--- config.mk ---
export PLATFORM = asap7
export DESIGN_NAME = game_ctrl
export DESIGN_NICKNAME = d
export VERILOG_FILES = /design/src/rtl/crossy_pkg.sv /design/src/rtl/btn_debounce.sv /design/src/rtl/game_ctrl.sv
export SDC_FILE = /design/constraint.sdc
export NUM_CORES = 1
export LEC_CHECK = 0
export BUFFER_PORTS_ARGS = -buffer_cell BUFx2_ASAP7_75t_R
export CORE_MARGIN = 1.2
export CORE_UTILIZATION = 55
export CORNER = WC
export CTS_BUF_LIST = BUFx8_ASAP7_75t_R
export DETAILED_ROUTE_END_ITERATION = 8
export PLACE_DENSITY = 0.84
export SLEW_MARGIN = 20
export SYNTH_ARGS = -nofsm -noshare
export SYNTH_HDL_FRONTEND = slang
export SYNTH_HIERARCHICAL = 1
export SYNTH_MINIMUM_KEEP_SIZE = 0
export SYNTH_SLANG_ARGS = --single-unit
export TNS_END_PERCENT = 1
--- constraint.sdc ---
# times in ps, capacitances in fF
create_clock -name clk -period 560 [get_ports clk]
set_clock_uncertainty 20 [all_clocks]
set_input_delay 56 -clock clk [delete_from_list [all_inputs] [get_ports clk]]
set_output_delay 56 -clock clk [all_outputs]
set_load 3 [all_outputs]
--- src/rtl/crossy_pkg.sv ---
// Shared constants for the crossy-road game: FSM state encoding and palette.
package crossy_pkg;

  typedef enum logic [1:0] {
    ST_IDLE = 2'd0,
    ST_PLAY = 2'd1,
    ST_HIT  = 2'd2,
    ST_OVER = 2'd3
  } game_state_e;

  // 8-bit RRRGGGBB palette; the hit flash reuses the chicken's yellow
  localparam logic [7:0] COL_BLACK  = 8'h00;
  localparam logic [7:0] COL_WHITE  = 8'hFF;
  localparam logic [7:0] COL_GREEN  = 8'h1C;
  localparam logic [7:0] COL_RED    = 8'hE0;
  localparam logic [7:0] COL_YELLOW = 8'hFC;
  localparam logic [7:0] COL_FLASH  = COL_YELLOW;

  function automatic logic beats_high(input logic [7:0] score_v, input logic [7:0] high_v);
    return score_v > high_v;
  endfunction

endpackage

--- src/rtl/btn_debounce.sv ---
// Button conditioner: two-flop synchronizer, stability counter and a
// one-cycle pulse on each accepted rising level.
module btn_debounce #(
  parameter int unsigned DEBOUNCE_CYCLES = 250000,
  parameter int unsigned DB_W            = 18
) (
  input  logic clk,
  input  logic reset,
  input  logic btn_i,
  output logic press_o
);

  localparam logic [DB_W-1:0] CNT_LAST = DB_W'(DEBOUNCE_CYCLES - 1);
  localparam logic [DB_W-1:0] CNT_ONE  = DB_W'(1);

  logic            sync0_q, sync1_q;
  logic            level_q, level_d, level_prev_q;
  logic            press_q;
  logic [DB_W-1:0] cnt_q, cnt_d;

  always_comb begin
    level_d = level_q;
    cnt_d   = {DB_W{1'b0}};
    if (sync1_q == level_q) begin
      cnt_d = {DB_W{1'b0}};
    end else if (cnt_q == CNT_LAST) begin
      cnt_d   = {DB_W{1'b0}};
      level_d = ~level_q;
    end else begin
      cnt_d = cnt_q + CNT_ONE;
    end
  end

  always_ff @(posedge clk) begin
    if (reset) begin
      sync0_q      <= 1'b0;
      sync1_q      <= 1'b0;
      level_q      <= 1'b0;
      level_prev_q <= 1'b0;
      cnt_q        <= {DB_W{1'b0}};
      press_q      <= 1'b0;
    end else begin
      sync0_q      <= btn_i;
      sync1_q      <= sync0_q;
      level_q      <= level_d;
      level_prev_q <= level_q;
      cnt_q        <= cnt_d;
      press_q      <= level_q & ~level_prev_q;
    end
  end

  assign press_o = press_q;

endmodule

--- src/rtl/game_ctrl.sv ---
// Game-flow sequencer: gated move pulses, per-frame collision decision,
// hit-flash / game-over sequence, datapath reset and high score.
module game_ctrl
  import crossy_pkg::*;
#(
  parameter int unsigned DEBOUNCE_CYCLES = 250000,
  parameter int unsigned DB_W            = 18,
  parameter int unsigned HIT_FRAMES      = 60,
  parameter int unsigned FLASH_FRAMES    = 8
) (
  input  logic       clk,
  input  logic       reset,
  input  logic       move_btn,
  input  logic       frame_start,
  input  logic       collision,
  input  logic [7:0] score,
  output logic       move_pulse,
  output logic       game_rst,
  output logic [1:0] state,
  output logic       flash,
  output logic [7:0] high_score
);

  localparam int unsigned CW = (HIT_FRAMES > 1) ? $clog2(HIT_FRAMES) : 1;

  game_state_e   state_q;
  logic          move_pulse_q, game_rst_q, flash_q, latch_q;
  logic [7:0]    high_q;
  logic [CW-1:0] hit_cnt_q;

  logic          press_s, hit_now_s, hit_last_s, flash_tick_s;
  logic [31:0]   cnt_inc_s;

  btn_debounce #(
    .DEBOUNCE_CYCLES (DEBOUNCE_CYCLES),
    .DB_W            (DB_W)
  ) u_btn (
    .clk     (clk),
    .reset   (reset),
    .btn_i   (move_btn),
    .press_o (press_s)
  );

  // A collision in the frame_start cycle still belongs to the ending frame
  assign hit_now_s    = frame_start & (latch_q | collision);
  assign cnt_inc_s    = 32'(hit_cnt_q) + 32'd1;
  assign hit_last_s   = (32'(hit_cnt_q) == (HIT_FRAMES - 32'd1));
  assign flash_tick_s = ((cnt_inc_s % FLASH_FRAMES) == 32'd0);

  always_ff @(posedge clk) begin
    if (reset) begin
      state_q      <= ST_IDLE;
      move_pulse_q <= 1'b0;
      game_rst_q   <= 1'b1;
      flash_q      <= 1'b0;
      latch_q      <= 1'b0;
      high_q       <= 8'd0;
      hit_cnt_q    <= {CW{1'b0}};
    end else begin
      move_pulse_q <= 1'b0;
      game_rst_q   <= 1'b0;
      latch_q      <= 1'b0;
      case (state_q)
        ST_IDLE: begin
          if (press_s) state_q <= ST_PLAY;
          else         state_q <= ST_IDLE;
        end
        ST_PLAY: begin
          move_pulse_q <= press_s & ~hit_now_s;
          if (hit_now_s) begin
            state_q   <= ST_HIT;
            hit_cnt_q <= {CW{1'b0}};
            flash_q   <= 1'b1;
            if (beats_high(score, high_q)) high_q <= score;
            else                           high_q <= high_q;
          end else if (frame_start) begin
            latch_q <= 1'b0;
          end else begin
            latch_q <= latch_q | collision;
          end
        end
        ST_HIT: begin
          if (frame_start) begin
            if (hit_last_s) begin
              state_q   <= ST_OVER;
              flash_q   <= 1'b0;
              hit_cnt_q <= {CW{1'b0}};
            end else begin
              hit_cnt_q <= hit_cnt_q + CW'(1);
              if (flash_tick_s) flash_q <= ~flash_q;
              else              flash_q <= flash_q;
            end
          end else begin
            state_q <= ST_HIT;
          end
        end
        ST_OVER: begin
          if (press_s) begin
            state_q    <= ST_IDLE;
            game_rst_q <= 1'b1;
          end else begin
            state_q <= ST_OVER;
          end
        end
        default: state_q <= ST_IDLE;
      endcase
    end
  end

  assign move_pulse = move_pulse_q;
  assign game_rst   = game_rst_q;
  assign state      = state_q;
  assign flash      = flash_q;
  assign high_score = high_q;

endmodule

--- asap7_excerpts/config.mk ---
# From asap7/config.mk (excerpt)
# The design's config.mk overrides what is set with ?=.
export DONT_USE_CELLS          = *x1p*_ASAP7* *xp*_ASAP7*
export DONT_USE_CELLS          += SDF* ICG*
export IO_PLACER_H             ?= M4
export IO_PLACER_V             ?= M5
export PLACE_DENSITY ?= 0.60
export MIN_ROUTING_LAYER       ?= M2
export MIN_CLK_ROUTING_LAYER   ?= M4
export MAX_ROUTING_LAYER       ?= M7
--- asap7_excerpts/tech.lef ---
# From asap7/lef/asap7_tech_1x_201209.lef (excerpt)
LAYER M1
  TYPE ROUTING ;
  DIRECTION VERTICAL ;
  PITCH 0.036 ;
  WIDTH 0.018 ;
END M1
LAYER M2
  TYPE ROUTING ;
  DIRECTION HORIZONTAL ;
  WIDTH 0.018 ;
  PITCH 0.045 0.036 ;
END M2
LAYER M3
  TYPE ROUTING ;
  DIRECTION VERTICAL ;
  PITCH 0.036 ;
  WIDTH 0.018 ;
END M3
LAYER M4
  TYPE ROUTING ;
  DIRECTION HORIZONTAL ;
  PITCH 0.048 ;
  WIDTH 0.024 ;
END M4
LAYER M5
  TYPE ROUTING ;
  DIRECTION VERTICAL ;
  PITCH 0.048 ;
  WIDTH 0.024 ;
END M5
LAYER M6
  TYPE ROUTING ;
  DIRECTION HORIZONTAL ;
  PITCH 0.064 ;
  WIDTH 0.032 ;
END M6
LAYER M7
  TYPE ROUTING ;
  DIRECTION VERTICAL ;
  PITCH 0.064 ;
  WIDTH 0.032 ;
  TYPE ROUTING ;
  DIRECTION VERTICAL ;
END M7
# From asap7/lef/asap7sc7p5t_28_R_1x_220121a.lef (excerpt)
SITE asap7sc7p5t
  CLASS CORE ;
  SIZE 0.054 BY 0.270 ;
END asap7sc7p5t
--- asap7_excerpts/setRC.tcl ---
# From asap7/setRC.tcl (excerpt)
# Resistance in kohm and capacitance in fF, per um of wire. Final timing uses extracted values instead.
set_layer_rc -layer M2 -resistance 4.62311E-02 -capacitance 1.84542E-01
set_layer_rc -layer M3 -resistance 3.63251E-02 -capacitance 1.53955E-01
set_layer_rc -layer M4 -resistance 2.03083E-02 -capacitance 1.89434E-01
set_layer_rc -layer M5 -resistance 1.93005E-02 -capacitance 1.71593E-01
set_layer_rc -layer M6 -resistance 1.18619E-02 -capacitance 1.76146E-01
set_layer_rc -layer M7 -resistance 1.25311E-02 -capacitance 1.47030E-01
set_wire_rc -signal -resistance 3.23151E-02 -capacitance 1.73323E-01
set_wire_rc -clock -resistance 5.13971E-02 -capacitance 1.44549E-01
--- asap7_excerpts/cells.lib ---
/* Parts of the Liberty data used for synthesis and timing (excerpt, values as in the source).
   Cells: for some kinds of gate, the type with the most total area after synthesis of the first
   run. It also covers part of the worst setup path after synthesis of the first run. Some of that
   path's arcs have their delay table, with only the index points near the path's slews and loads.
   Where several tables fit an arc's edges, the slowest sets its delay; tables that set no delay on
   this path are left out. Further tables are examples, with their first few index points only.
   Units and nominal conditions, the same in each file, are given once. Everything else is left out.
   */
/* asap7/lib/NLDM/asap7sc7p5t_AO_RVT_SS_nldm_211120.lib.gz */
library (asap7sc7p5t_AO_RVT_SS_nldm_211120) {
  delay_model : table_lookup;
  capacitive_load_unit (1,ff);
  leakage_power_unit : "1pW";
  time_unit : "1ps";
  voltage_unit : "1V";
  input_threshold_pct_fall : 50;
  input_threshold_pct_rise : 50;
  nom_temperature : 100;
  nom_voltage : 0.63;
  output_threshold_pct_fall : 50;
  output_threshold_pct_rise : 50;
  slew_lower_threshold_pct_fall : 10;
  slew_lower_threshold_pct_rise : 10;
  slew_upper_threshold_pct_fall : 90;
  slew_upper_threshold_pct_rise : 90;
  operating_conditions (PVT_0P63V_100C) {
    process : 1;
    temperature : 100;
    voltage : 0.63;
  }
  cell (AOI221x1_ASAP7_75t_R) {
    area : 0.20412;
    leakage_power () {
      value : 1776.63;
    }
    pin (Y) {
      direction : output;
      function : "(!A1 * !B1 * !C) + (!A1 * !B2 * !C) + (!A2 * !B1 * !C) + (!A2 * !B2 * !C)";
    }
    pin (A1) {
      direction : input;
      capacitance : 0.820883;
    }
    pin (A2) {
      direction : input;
      capacitance : 0.775728;
    }
    pin (B1) {
      direction : input;
      capacitance : 0.822134;
    }
    pin (B2) {
      direction : input;
      capacitance : 0.782233;
    }
    pin (C) {
      direction : input;
      capacitance : 0.816621;
    }
  }
}
/* asap7/lib/NLDM/asap7sc7p5t_INVBUF_RVT_SS_nldm_220122.lib.gz */
library (asap7sc7p5t_INVBUF_RVT_SS_nldm_211120) {
  lu_table_template (delay_template_7x7_x1) {
    variable_1 : input_net_transition;
    variable_2 : total_output_net_capacitance;
  }
  cell (BUFx3_ASAP7_75t_R) {
    area : 0.08748;
    pin (Y) {
      direction : output;
      function : "A";
      timing () {
        related_pin : "A";
        timing_sense : positive_unate;
        timing_type : combinational;
        cell_fall (delay_template_7x7_x1) {
          index_1 ("10, 20, 40");
          index_2 ("2.88, 5.76, 11.52, 23.04");
          values ( \
            "29.8185, 35.4588, 45.4512, 64.3912", \
            "33.4763, 39.1304, 49.1311, 68.0859", \
            "40.4033, 46.0787, 56.0753, 74.8951" \
          );
        }
      }
    }
    pin (A) {
      direction : input;
      capacitance : 0.587707;
    }
  }
  cell (INVx1_ASAP7_75t_R) {
    area : 0.04374;
    leakage_power () {
      value : 707.158;
    }
    pin (Y) {
      direction : output;
      function : "!A";
    }
    pin (A) {
      direction : input;
      capacitance : 0.578766;
    }
  }
}
/* asap7/lib/NLDM/asap7sc7p5t_SEQ_RVT_SS_nldm_220123.lib */
library (asap7sc7p5t_SEQ_RVT_SS_nldm_220123) {
  lu_table_template (delay_template_7x7) {
    variable_1 : input_net_transition;
    variable_2 : total_output_net_capacitance;
  }
  power_lut_template (passive_power_template_7x1) {
    variable_1 : input_transition_time;
  }
  cell (DFFHQNx1_ASAP7_75t_R) {
    area : 0.2916;
    leakage_power () {
      value : 3148.24;
    }
    pin (QN) {
      direction : output;
      function : "IQN";
      timing () {
        related_pin : "CLK";
        timing_sense : non_unate;
        timing_type : rising_edge;
        cell_fall (delay_template_7x7) {
          index_1 ("5, 10");
          index_2 ("2.88, 5.76");
          values ( \
            "90.3294, 109.369", \
            "92.1511, 111.196" \
          );
        }
      }
    }
    pin (CLK) {
      direction : input;
      capacitance : 0.446638;
      internal_power () {
        when : "(!D * !QN)";
        fall_power (passive_power_template_7x1) {
          index_1 ("5, 10, 20");
          values ( \
            "0.451302, 0.449199, 0.445102" \
          );
        }
      }
    }
    pin (D) {
      direction : input;
      capacitance : 0.524726;
    }
    ff (IQN,IQNN) {
      clocked_on : "CLK";
      next_state : "!D";
    }
  }
}
/* asap7/lib/NLDM/asap7sc7p5t_SIMPLE_RVT_SS_nldm_211120.lib.gz */
library (asap7sc7p5t_SIMPLE_RVT_SS_nldm_211120) {
  lu_table_template (delay_template_7x7_x1) {
    variable_1 : input_net_transition;
    variable_2 : total_output_net_capacitance;
  }
  power_lut_template (power_template_7x7_x1) {
    variable_1 : input_transition_time;
    variable_2 : total_output_net_capacitance;
  }
  cell (AND2x2_ASAP7_75t_R) {
    area : 0.08748;
    pin (Y) {
      direction : output;
      function : "(A * B)";
      timing () {
        related_pin : "B";
        timing_sense : positive_unate;
        timing_type : combinational;
        cell_rise (delay_template_7x7_x1) {
          index_1 ("10, 20");
          index_2 ("1.44, 2.88");
          values ( \
            "29.6422, 35.3243", \
            "32.8624, 38.5289" \
          );
        }
      }
    }
    pin (A) {
      direction : input;
      capacitance : 0.447496;
    }
    pin (B) {
      direction : input;
      capacitance : 0.490388;
    }
  }
  cell (AND3x1_ASAP7_75t_R) {
    area : 0.08748;
    leakage_power () {
      value : 1507.8;
    }
    pin (Y) {
      direction : output;
      function : "(A * B * C)";
    }
    pin (A) {
      direction : input;
      capacitance : 0.548668;
    }
    pin (B) {
      direction : input;
      capacitance : 0.511133;
    }
    pin (C) {
      direction : input;
      capacitance : 0.510343;
    }
  }
  cell (OR4x1_ASAP7_75t_R) {
    area : 0.10206;
    pin (Y) {
      direction : output;
      function : "(A) + (B) + (C) + (D)";
      timing () {
        related_pin : "C";
        timing_sense : positive_unate;
        timing_type : combinational;
        cell_fall (delay_template_7x7_x1) {
          index_1 ("20, 40");
          index_2 ("1.44, 2.88, 5.76");
          values ( \
            "65.0076, 75.1061, 91.827", \
            "68.4598, 78.5703, 95.2756" \
          );
        }
      }
      timing () {
        related_pin : "D";
        timing_sense : positive_unate;
        timing_type : combinational;
        cell_fall (delay_template_7x7_x1) {
          index_1 ("40, 80");
          index_2 ("0.72, 1.44, 2.88, 5.76");
          values ( \
            "62.8918, 69.2171, 79.3043, 96.0238", \
            "68.3739, 74.7798, 84.9038, 101.72" \
          );
        }
      }
    }
    pin (A) {
      direction : input;
      capacitance : 0.553988;
    }
    pin (B) {
      direction : input;
      capacitance : 0.50988;
    }
    pin (C) {
      direction : input;
      capacitance : 0.505853;
    }
    pin (D) {
      direction : input;
      capacitance : 0.524946;
    }
  }
  cell (XOR2x2_ASAP7_75t_R) {
    area : 0.16038;
    leakage_power () {
      value : 3291.53;
    }
    pin (Y) {
      direction : output;
      function : "(A * !B) + (!A * B)";
      timing () {
        related_pin : "B";
        timing_sense : negative_unate;
        timing_type : combinational;
        when : "A";
        cell_rise (delay_template_7x7_x1) {
          index_1 ("10, 20, 40");
          index_2 ("1.44, 2.88");
          values ( \
            "49.7618, 55.7399", \
            "53.2917, 59.2748", \
            "59.9333, 65.8999" \
          );
        }
      }
      internal_power () {
        related_pin : "B";
        when : "!A";
        rise_power (power_template_7x7_x1) {
          index_1 ("5, 10, 20");
          index_2 ("1.44, 2.88");
          values ( \
            "0.156537, 0.161325", \
            "0.155576, 0.160171", \
            "0.154277, 0.158689" \
          );
        }
      }
    }
    pin (A) {
      direction : input;
      capacitance : 0.847255;
    }
    pin (B) {
      direction : input;
      capacitance : 0.901156;
    }
  }
}
Yosys cells after proc, flatten, opt, wreduce, memory -nomap -nowiden

Cells that the tools add are included.
W data, S select, Z words.

Bits of input ports: 13
Logic and storage cells: 65
Register bits after elaboration: 43

Equal/unequal tests: 10
Order comparisons: 1
Multiplexer cells: 17
Bitwise gates (word level): 10
Add/subtract/negate cells: 3
Reduce and logical (&&, ||, !) cells: 11

Operators with widths:

| kind                    | count |
|---|---|
| $logic_not A32 Y1       | 1 |
| $add A18 B1 Y18 const B | 1 |
| $eq A18 B18 Y1 const B  | 1 |
| $mux W6                 | 3 |
| $pmux W6 S2             | 1 |
| $gt A8 B8 Y1            | 1 |
| $mux W2                 | 4 |
| $pmux W2 S4             | 1 |
| $mux W1                 | 7 |
| $add A6 B1 Y6 const B   | 1 |
| $eq A6 B6 Y1 const B    | 1 |
| $ne A3 B3 Y1 const B    | 2 |
| $not A1 Y1              | 6 |
| $reduce_and A3 Y1       | 2 |
| $eq A2 B2 Y1 const B    | 2 |
| $ne A2 B2 Y1 const B    | 2 |
| $reduce_and A2 Y1       | 2 |
| $reduce_and A4 Y1       | 1 |
| $reduce_or A4 Y1        | 1 |
| $add A3 B1 Y3 const B   | 1 |
| $and A1 B1 Y1           | 3 |
| $reduce_or A3 Y1        | 1 |
| $eq A2 B1 Y1 const B    | 1 |
| $logic_not A2 Y1        | 1 |
| 5 further kinds         | 5 |

Depth between registers and ports, before layout

Gate-level depths: netlist of the first run.

Word-level depth: 6
Gate-level depth with buffers: 7

Cells and area by module

The synthesis of the first run kept the hierarchy.

By module, submodules not included:

| module       | instances | seq. area each (um^2) | area each (um^2) | cells an instance |
|---|---|---|---|---|
| game_ctrl    | 1         | 5.832                 | 19.056           | 149 |
| btn_debounce | 1         | 6.707                 | 14.915           | 103 |

Least setup slack after synthesis of the first run

Ideal clock, no wire load.

Path type: flip-flop to flip-flop
From: register u_btn.cnt_q[0]
To: register u_btn.cnt_q[10]
Data required time: 511.9 ps
Path slack: 145.8 ps
Path buffers: 1
Arrival time: 366.2 ps
Clock period less this slack: 414.2 ps
Cell stages (with the launch flop): 6
Cell sequence: DFFHQNx1 OR4x1 BUFx3 OR4x1 XOR2x2 AND2x2

Longest elaborated chain between the ends: 2
Elaborated cells on any way between the ends: 3
Those cells by class: add/sub (1); eq/ne (1); reduce/logical (1)

Ends and longest elaborated chain:

| item                                                    | RTL line           | text |
|---|---|---|
| from (decl)                                             | btn_debounce.sv:19 | `logic [DB_W-1:0] cnt_q, cnt_d;` |
| from (signal assigned)                                  | btn_debounce.sv:40 | `cnt_q <= {DB_W{1'b0}};` |
| from (signal assigned)                                  | btn_debounce.sv:47 | `cnt_q <= cnt_d;` |
| branches (longest 2 deep; another with $add A18 B1 Y18) | n/a                |  |

Several ways; the timed one is not identified.
A chain may end at the register's enable or synchronous reset.

Worst setup path in the final report of the first run

Same ends and word-level chain as after synthesis.

Cells and area after synthesis of the first run, for the excerpt's cell types

Instances and area:

| cell             | count | total area (um^2) |
|---|---|---|
| DFFHQNx1         | 43    | 12.539 |
| XOR2x2           | 12    | 1.925 |
| AND3x1           | 20    | 1.750 |
| AOI221x1         | 8     | 1.633 |
| INVx1            | 33    | 1.443 |
| AND2x2           | 14    | 1.225 |
| OR4x1            | 8     | 0.816 |
| BUFx3            | 3     | 0.262 |
| other types (29) | 111   | 12.378 |
| total            | 252   | 33.971 |

Worst setup path after synthesis of the first run, arc by arc

Ideal clock, no wire load.

Path type: flip-flop to flip-flop
Clock arrival at the launching flip-flop: 0.0 ps

Arcs:

| cell     | timing arc | edge in and out | input transition (ps) | load capacitance (fF) | arc delay (ps) |
|---|---|---|---|---|---|
| DFFHQNx1 | CLK -> QN  | rise -> fall    | 0.0                   | 3.24                  | 90.9 |
| OR4x1    | D -> Y     | fall -> fall    | 58.3                  | 1.61                  | 72.9 |
| BUFx3    | A -> Y     | fall -> fall    | 32.2                  | 7.50                  | 46.4 |
| OR4x1    | C -> Y     | fall -> fall    | 32.2                  | 2.27                  | 72.9 |
| XOR2x2   | B -> Y     | fall -> rise    | 38.9                  | 0.49                  | 55.6 |
| AND2x2   | B -> Y     | rise -> rise    | 14.3                  | 0.52                  | 27.4 |

Arrival time: 366.2 ps
Data required time: 511.9 ps
Path slack: 145.8 ps

==> results.toml, run 1 <==
[run_status]
status = "finished clean"

[clock_tree]
cts_max_path_buffers = 2
cts.sinks = 43
cts_htree_levels = 2
path_clk_slew_ps = 24
numCtsBuffers = 5
clock-root-buffer = "BUFx8"
clock_latency_ps = 69
post_cts_resized = 0
cts_tree = "done"

[layout]
antenna_cells = 0
area_growth_syn_to_layout_pct = 9.53
fin_area_sq_um = 37.2
fillCellCount = 302
layout-drive-gt1-share = 0.341
fin_nets = 285
finish.utilization = 0.633

[route]
drt_pass1_iterations = 3
wl_m2_um = 194
drt_iter0_drc = 32
vias_per_cell = 6.59
postRouteAntennaNets = 0
wl_m3_um = 248
avgRoutedWirePerCell_um = 1.51
drc = 0
wl_um = 497
m4_wirelength_um = 38
vias = 2169

[critical_path]
cp_cell_sequence = "OR4x1 -> OR4x1 -> XOR2x2 -> AND2x2"
slowest_delay_ps = 120
crit_path_end = "u_btn/cnt_q[10]"
crit_top_cell = "OR4x1"
cp_slowest_cell = "OR4x1"
crit_cells = 4
critPathKind = "reg -> reg"
startpoint_type = "flip-flop"
rrSetupSlack_ps = 127
regToRegStartpoint = "u_btn/cnt_q[0]"
crit_fanout = 12
worst_setup_path_end_kind = "flip-flop"
worst-path-buf-inv = 0
critical-path-top-delay-family = "simple AND/OR/NAND/NOR gates"
cp.required_ps = 593
crit-reg2reg-capture = "u_btn/cnt_q[10]"
crit_arrival_ps = 466
ff2ff_path_depth = 4
startpoint = "u_btn/cnt_q[0]"

[floorplanning]
io_pins = 26
coreArea_sq_um = 58.8
fp.dieH_um = 10.3
start_util = 0.578
fp.dieW_um = 10.3
rows = 28
die-area_sq_um = 105

[synth]
syn_inst = 252
syn_area_per_cell_sq_um = 0.135
synth_xor_area_frac = 0.0614
synthesis.nets = 265
yosys_warnings = 33
synth_compound_area_frac = 0.218
ys_ff_latch = 43
synth.top_cell.area_share = 0.369
synth.most_common_cell = "DFFHQNx1"
yosys-top-cells-area = "DFFHQNx1 37%, XOR2x2 5.7%, AND3x1 5.2%, AOI221x1 4.8%, INVx1 4.2%"
synthAdderAreaFrac = 0.00386
dominantRegCellSynth = "DFFHQNx1"
yosys.area_share.simple = 0.257
synth_comb_area_leader = "simple AND/OR/NAND/NOR gates"
async_flop_share = 0
ys_seq_area_frac = 0.369
synthTopCellsByCount = "43 x DFFHQNx1, 33 x INVx1, 20 x AND3x1"
synth_top_cell_by_area = "DFFHQNx1"
synth.distinct_cells = 37
netlist_area_sq_um = 34.0

[timing]
period_minus_slack_ps = 433
tightest_slew_ps = 154
max_freq_mhz = 2310
setup_tns_ps = 0
rsz0062_at_grt = "no"
drv_slew = 0
slew_headroom = 0.518
finalHoldViolations = 0
setup_viol = 0
period_share = 0.774

[global_routing]
grt_pass1_wl_um = 825
grt_usage = 0.0617
first_global_vias = 2008
grt_max_degree = 18
grt_overflow = 0

[place]
port_buffers = 25
placed_cell_area_sq_um = 36.0
gp_congestion = 0.540
dp_hpwl_um = 379

[power]
power_uw = 130
peakVddDrop_uv = 1180
p_leak_uw = 0.466
power.density_nw_per_um2 = 3480

[min_path]
hp-class = "in -> reg"
hp-start = "frame_start"

[run]
cap_violations = 0
worst reg2reg max path, stage by stage (launching register included):
cell	delay [ps]
DFFHQNx1	102
OR4x1	121
OR4x1	90
XOR2x2	58
AND2x2	28
timing repair:
item	CTS	global route
hold buffers	1	0
hold endpoints to repair	1	0
setup buffers	0	0
layout by cell type (no fill, tap or decap):
cell type,count
AND2x2,14
AND2x4,1
AND3x1,20
AND4x1,2
AND5x1,1
AND5x2,1
AO211x2,1
AO21x1,9
AO21x2,1
AO22x1,1
AOI211x1,3
AOI21x1,3
AOI221x1,8
BUFx2,26
BUFx8,5
DFFHQNx1,43
INVx1,33
INVx2,2
INVx3,2
INVx4,1
INVx6,1
MAJx2,1
NAND2x1,14
NOR2x1,5
NOR3x1,3
OA211x2,10
OA21x2,5
OA22x2,1
OA31x2,2
OAI21x1,12
OR2x2,5
OR3x1,10
OR3x4,1
OR4x1,8
OR5x1,5
XNOR2x2,1
XOR2x2,12
state kept, by name (all words and copies together), names as in the netlist:
signal and count:
game_rst 1, flash 1, state 2, high_score 8, u_btn/sync0_q 1, latch_q 1, u_btn/cnt_q 18, u_btn/level_q 1
u_btn/press_o 1, move_pulse 1, hit_cnt_q 6, u_btn/level_prev_q 1, u_btn/sync1_q 1
routing by layer:
layer,GRT usage,part of all wire,vias to the layer above
M7,0,0,-
M6,0,0,0
M5,0.0205,0.030,0
M4,0.0285,0.076,19
M3,0.123,0.50,76
M2,0.128,0.39,1162
M1,-,-,912
layout make-up:
| cell class | instances | area, sq um | share of cell area |
|---|---|---|---|
| clock buffers | 5 | 0.875 | 0.0235 |
| clock inverters | 3 | 0.233 | 0.00627 |
| inverters | 36 | 1.68 | 0.0451 |
| multi-input cells | 160 | 18.4 | 0.493 |
| flip-flops and latches | 43 | 12.5 | 0.337 |
| well taps | 56 | 1.63 | 0.0439 |
| repair buffers | 26 | 1.90 | 0.0509 |
where the power goes:
| part | internal (uW) | total, uW | switching (uW) |
|---|---|---|---|
| clock network | 25.7 | 50.6 | 24.9 |
| logic | 3.09 | 7.05 | 3.62 |
| registers | 71.8 | 72.0 | 0.171 |
| total | 101 | 130 | 28.7 |
worst min path at each step:
stage | to | slack (ps) | cells past startpoint
global route | state[0] | 16 | 3
detailed placement | u_btn/sync1_q | 55 | 1
floorplan | u_btn/sync1_q | 29 | 1
finish | state[0] | 16 | 3
CTS | state[0] | 14 | 3
global placement | u_btn/sync1_q | 52 | 1
cell families after synthesis:
kind of cell             after synthesis
adder cells (fa/ha/maj)                1
AO/OA/AOI/OAI                         56
buffers and inverters                 49
XOR/XNOR                              13
AND/OR/NAND/NOR                       90
flip-flops                            43
through the flow:
stage / setup WS [ps] / hold WS [ps] / cells
2_1_floorplan: 146 / 28.8 / 252
3_3_place_gp: 131 / 52.0 / 320
5_1_grt: 119 / 16.4 / 329
6_report: 127 / 15.6 / 329
4_1_cts: 128 / 14.2 / 329
3_5_place_dp: 124 / 54.7 / 320
Power figures use the tool's default switching activity.
==> run 2: changes to the inputs <==
--- a/config.mk
+++ b/config.mk
@@ -5,13 +5,14 @@
 export SDC_FILE = /design/constraint.sdc
 export NUM_CORES = 1
 export LEC_CHECK = 0
+export ABC_AREA = 1
 export BUFFER_PORTS_ARGS = -buffer_cell BUFx2_ASAP7_75t_R
 export CORE_MARGIN = 1.2
 export CORE_UTILIZATION = 55
 export CORNER = WC
 export CTS_BUF_LIST = BUFx8_ASAP7_75t_R
 export DETAILED_ROUTE_END_ITERATION = 8
-export PLACE_DENSITY = 0.84
+export PLACE_DENSITY = 0.86
 export SLEW_MARGIN = 20
 export SYNTH_ARGS = -nofsm -noshare
 export SYNTH_HDL_FRONTEND = slang
==> constraint.sdc (replaced) <==
# times in ps, capacitances in fF
create_clock -name clk -period 360 [get_ports clk]
set_clock_uncertainty 20 [all_clocks]
set_input_delay 36 -clock clk [delete_from_list [all_inputs] [get_ports clk]]
set_output_delay 36 -clock clk [all_outputs]
set_load 3 [all_outputs]
==> run 2 against run 1 <==
Against the previous run: sequential power is 56% higher; the flow now finishes with violations (setup timing); critical path depth is 4 higher; final cell count is 35% higher; largest power group unchanged; design area is 26% higher.
==> results.toml, run 2 <==
[run_status]
status = "finished, violations left"
violations = "setup timing"

[route]
drc = 0
avgRoutedWirePerCell_um = 1.38
wl_um = 611
drt_pass1_iterations = 4
postRouteAntennaNets = 0
drt_iter0_drc = 44
vias = 2584
vias_per_cell = 5.83

[layout]
mostFrequentLayoutCells = "69 x BUFx2, 46 x INVx1, 43 x DFFHQNx1, 41 x NOR2x1, 30 x NAND2x1"
antenna_cells = 0
regMostFlops = "u_btn/cnt_q"
fin_area_sq_um = 46.8
layout_commonest_cell = "BUFx2"
fin_cells = 443
largest_register_ffs = 18
area_growth_syn_to_layout_pct = 22.4
fin_nets = 395
layout-drive-gt1-share = 0.350

[power]
switching_share = 0.225
pwr-share-clk = 0.388
p_leak_uw = 0.582
power_switching_uw = 48.3
power.density_nw_per_um2 = 4580
seqPwrFrac = 0.522
peakVddDrop_uv = 1670
combinationalPowerShare = 0.090
internal_power_uw = 166
power_uw = 215

[synth]
synthTopCellsByCount = "46 x INVx1, 43 x DFFHQNx1, 42 x NOR2x1"
syn_inst = 303
async_flop_share = 0
synth_top_cell_by_area = "DFFHQNx1"
yosys-top-cells-area = "DFFHQNx1 33%, NOR2x1 9.6%, AOI21x1 7.6%, NAND2x1 7.3%, NAND3x1 7.1%"
yosys_warnings = 33
synth.distinct_cells = 28
synth.most_common_cell = "INVx1"
syn_area_per_cell_sq_um = 0.126
ys_seq_area_frac = 0.328
ys_ff_latch = 43
synthesis.nets = 316
synth.top_cell.area_share = 0.328
netlist_area_sq_um = 38.3
dominantRegCellSynth = "DFFHQNx1"

[timing]
setup_viol = 8
max_freq_mhz = 2750
setup_slack_ps = -3.65
period_minus_slack_ps = 364
rsz0062_at_grt = "yes"
period_share = 1.01
slew_headroom = 0.551
finalHoldViolations = 0
tightest_slew_ps = 144
drv_slew = 0

[clock_tree]
cts_max_path_buffers = 2
cts.sinks = 43
clock_latency_ps = 69
cts_htree_levels = 2
numCtsBuffers = 5
path_clk_slew_ps = 24
clock-root-buffer = "BUFx8"
cts_tree = "done"

[critical_path]
startpoint_type = "flip-flop"
crit_fanout = 6
cp.required_ps = 387
critPathKind = "reg -> reg"
crit_arrival_ps = 390
worst_setup_path_end_kind = "flip-flop"

[floorplanning]
fp.dieW_um = 10.7
die-area_sq_um = 115
fp.dieH_um = 10.7
rows = 30
coreArea_sq_um = 66.9
io_pins = 26
start_util = 0.572

[min_path]
hp-class = "in -> reg"

[place]
placed_cell_area_sq_um = 44.7
gp_congestion = 0.572
port_buffers = 25
dp.cells = 425
dp_hpwl_um = 489
dpl_worst_slack_ps = -3.99

[run]
cap_violations = 0

[global_routing]
grt_overflow = 0
grt_max_degree = 16
grt_pass1_wl_um = 1050
first_global_vias = 2531
grt_usage = 0.0698
==> run 2: changes by cell type in the layout (fill, tap and decap cells not counted), sizes merged, moves of 7 or more <==
cell	delta
NAND3	+17
XNOR2	+7
AND3	-10
OA211	-9
INV	+14
AOI21	+22
OR4	-8
OR3	-10
NOR2	+40
NAND2	+21
AOI221	-8
BUF	+53
OAI21	+10
==> run 2: area by class of cell <==
cell class                      instances  area (sq um)
Clock buffer                            6          1.05
Clock inverter                          2         0.131
Sequential cell                        43          12.5
Fill cell                             331          20.1
Inverter                               51          2.30
Multi-Input combinational cell        203          22.9
Timing Repair Buffer                   78          6.11
Tap cell                               60          1.75
==> run 2: path summary, 6_finish.rpt <==
path | startpoint | to | slack, ps | cells past startpoint
max | high_score[3] | high_score[3] | -4 | 8
min | score[3] | high_score[3] | 7 | 3
max reg2reg | high_score[3] | high_score[3] | -4 | 8
min reg2reg | u_btn/sync0_q | u_btn/sync1_q | 53 | 1
==> run 2: what timing repair did <==
action,in CTS,in global routing
pin swaps,0,9
setup endpoints to repair,9,25
hold buffers,10,0
setup buffers,0,0
hold endpoints to repair,8,0
resized for setup,1,5
==> run 2: cell families (layout without fill, tap and decap cells) <==
| logic type | count (synthesis) | in the layout | synth area share |
|---|---|---|---|
| buffers and inverters | 57 | 137 | 0.0773 |
| AOI/OAI and AO/OA | 62 | 62 | 0.186 |
| xor gates and xnor gates | 19 | 19 | 0.0800 |
| and+or+nand+nor | 122 | 122 | 0.329 |
| DFF | 43 | 43 | 0.328 |
==> run 2: metal layers <==
| metal | track usage | wire length (um) |
|---|---|---|
| M2 | 0.144 | 235 |
| M3 | 0.153 | 320 |
| M4 | 0.0168 | 30 |
| M5 | 0.0226 | 22 |
| M6 | 0 | 1 |
| M7 | 0 | 0 |
==> run 2: per-stage QoR <==
stage           util  hold slack (ps)  TNS [ps]
2_1_floorplan      -             8.76      -439
3_3_place_gp   0.668             52.5         0
3_5_place_dp   0.668             53.1     -25.1
4_1_cts        0.697             5.06     -31.7
5_1_grt        0.700             7.13      -208
6_report       0.700             6.69     -21.7
==> run 2: power by group through the flow <==
stage                     clock [uW]  sequential [uW]  combinational, uW
after floorplan                    0              116               11.9
after global placement             0              116               17.6
after detailed placement           0              116               17.8
after CTS                       84.1              112               19.3
after global routing            87.7              112               20.1
final                           83.3              112               19.2
==> run 2: critical path, stage by stage, from the launching register on <==
cell,delay (ps)
DFFHQNx1,112
NAND2x1,37
OAI21x1,28
INVx1,22
OAI21x1,21
AOI21x1,28
BUFx6f,37
OAI21x1,16
AOI21x1,19
==> run 3: changes to the inputs <==
==> constraint.sdc (replaced) <==
# times in ps, capacitances in fF
create_clock -name clk -period 360 [get_ports clk]
set_clock_uncertainty 20 [all_clocks]
set_input_delay 54 -clock clk [delete_from_list [all_inputs] [get_ports clk]]
set_output_delay 54 -clock clk [all_outputs]
set_load 3 [all_outputs]
==> run 3 against run 2 <==
Against the previous run: the flow still finishes with violations (setup timing); non-clock buffer count shrank 4; worst hold slack gained 1.4 ps; clock power shrank 4.7%; count of clock-buffer cells in the layout shrank 1; register-to-register slack gained 2 ps; via count shrank 1.4%; design area shrank 0.37%; final cell count shrank 0.90%; highest routed layer is now M5.
==> results.toml, run 3 (synthesis results as in run 2) <==
[clock_tree]
path_clk_slew_ps = 26
cts.sinks = 43
cts_htree_levels = 2
clock_latency_ps = 69
cts_tree = "done"
clock-root-buffer = "BUFx8"
numCtsBuffers = 5
cts_max_path_buffers = 2

[critical_path]
crit_fanout = 8
worst_setup_path_end_kind = "flip-flop"
cp_cell_sequence = "XNOR2x2 -> NOR2x2 -> AOI21x1 -> OAI21x1 -> BUFx6f -> NAND3x1 -> AOI21x1"
critPathKind = "reg -> reg"
startpoint_type = "flip-flop"
slowest_delay_ps = 104
crit_top_cell = "AOI21x1"
cp_slowest_cell = "DFFHQNx1"
crit_arrival_ps = 389
cp.required_ps = 387

[timing]
setup_tns_ps = -2.51
whs_ps = 8.10
max_freq_mhz = 2770
setup_viol = 4
period_share = 1.00
slew_headroom = 0.554
setup_slack_ps = -1.54
tightest_slew_ps = 143
drv_slew = 0
finalHoldViolations = 0
period_minus_slack_ps = 362
rsz0062_at_grt = "yes"

[layout]
layout_commonest_cell = "BUFx2"
multiInputGateArea_sq_um = 23.0
fillCellCount = 329
largest_register_ffs = 18
layout-drive-gt1-share = 0.346
mostFrequentLayoutCells = "60 x BUFx2, 46 x INVx1, 43 x DFFHQNx1, 40 x NOR2x1, 30 x NAND2x1"
finish.utilization = 0.697
fin_cells = 439
fin_nets = 391
antenna_cells = 0
regMostFlops = "u_btn/cnt_q"
area_growth_syn_to_layout_pct = 21.9
seq_area_sq_um = 12.5

[global_routing]
grt_pass1_wl_um = 1080
grt_usage = 0.0710
grt_overflow = 0
grt_max_degree = 16
first_global_vias = 2613

[place]
dp.cells = 428
gp_congestion = 0.570
dp_hpwl_um = 493
port_buffers = 25

[route]
postRouteAntennaNets = 0
vias_per_cell = 5.80
drc = 0
drt_iter0_drc = 33
wl_um = 605
vias = 2548
avgRoutedWirePerCell_um = 1.38
drt_pass1_iterations = 3

[power]
power.density_nw_per_um2 = 4510
seqPwrFrac = 0.532
internal_power_uw = 160
combinationalPowerShare = 0.091
power_switching_uw = 50.2
p_leak_uw = 0.583
switching_share = 0.239
peakVddDrop_uv = 1750
power_uw = 210
pwr-share-clk = 0.377

[run_status]
status = "finished, violations left"
violations = "setup timing"

[run]
cap_violations = 0

[floorplanning]
fp.dieH_um = 10.7
die-area_sq_um = 115
rows = 30
io_pins = 26
start_util = 0.572
coreArea_sq_um = 66.9
fp.dieW_um = 10.7

[min_path]
hp-class = "in -> reg"
-- run 3: area by class of cell --
class / count / area share
clock buffers: 5 / 0.0188
clock inverters: 3 / 0.00500
inverters: 51 / 0.0494
repair buffers: 74 / 0.128
well taps: 60 / 0.0375
flip-flops and latches: 43 / 0.269
multi-input cells: 203 / 0.493
-- run 3: through the flow --
stage	worst slack, ps	area (sq um)
after CTS	-2.32	46.5
final	-1.54	46.7
after floorplan	-27.6	38.3
after global placement	-0.175	45.0
after global routing	-17.2	46.7
after detailed placement	-5.93	45.0
-- run 3: worst paths after layout --
check / from / depth (start not counted) / slack [ps] / end
setup / recovery: high_score[2] / 7 / -2 / high_score[3]
hold / removal: reset / 4 / 8 / u_btn/level_q
setup reg to reg: high_score[2] / 7 / -2 / high_score[3]
hold reg to reg: u_btn/sync0_q / 1 / 53 / u_btn/sync1_q
-- run 3: layer usage --
layer	wire length [um]	share of wire	GRT usage
M2	239	0.40	0.149
M3	313	0.52	0.155
M4	35	0.058	0.0217
M5	17	0.028	0.0166
M6	0	0	0
M7	0	0	0
-- run 3: power by group through the flow --
stage | registers, uW | logic, uW | clock network, uW
floorplan | 116 | 11.9 | 0
global placement | 116 | 18.3 | 0
detailed placement | 116 | 18.5 | 0
CTS | 112 | 19.0 | 80.0
global route | 112 | 20.0 | 83.5
finish | 112 | 19.1 | 79.4
-- run 3: critical path: cells and delay by family (launching register included) --
kind	cells	cell delay, ps
buffers and inverters	1	39
flip-flops	1	104
AND/OR/NAND/NOR	2	42
AO/OA/AOI/OAI	3	62
XOR/XNOR	1	72
-- run 3: what timing repair did --
action / CTS / global route
resized for setup: 4 / 3
setup endpoints to repair: 9 / 30
hold buffers: 1 / 0
setup buffers: 2 / 0
endpoints found under the hold margin: 1 / 0
pin swaps: 4 / 3
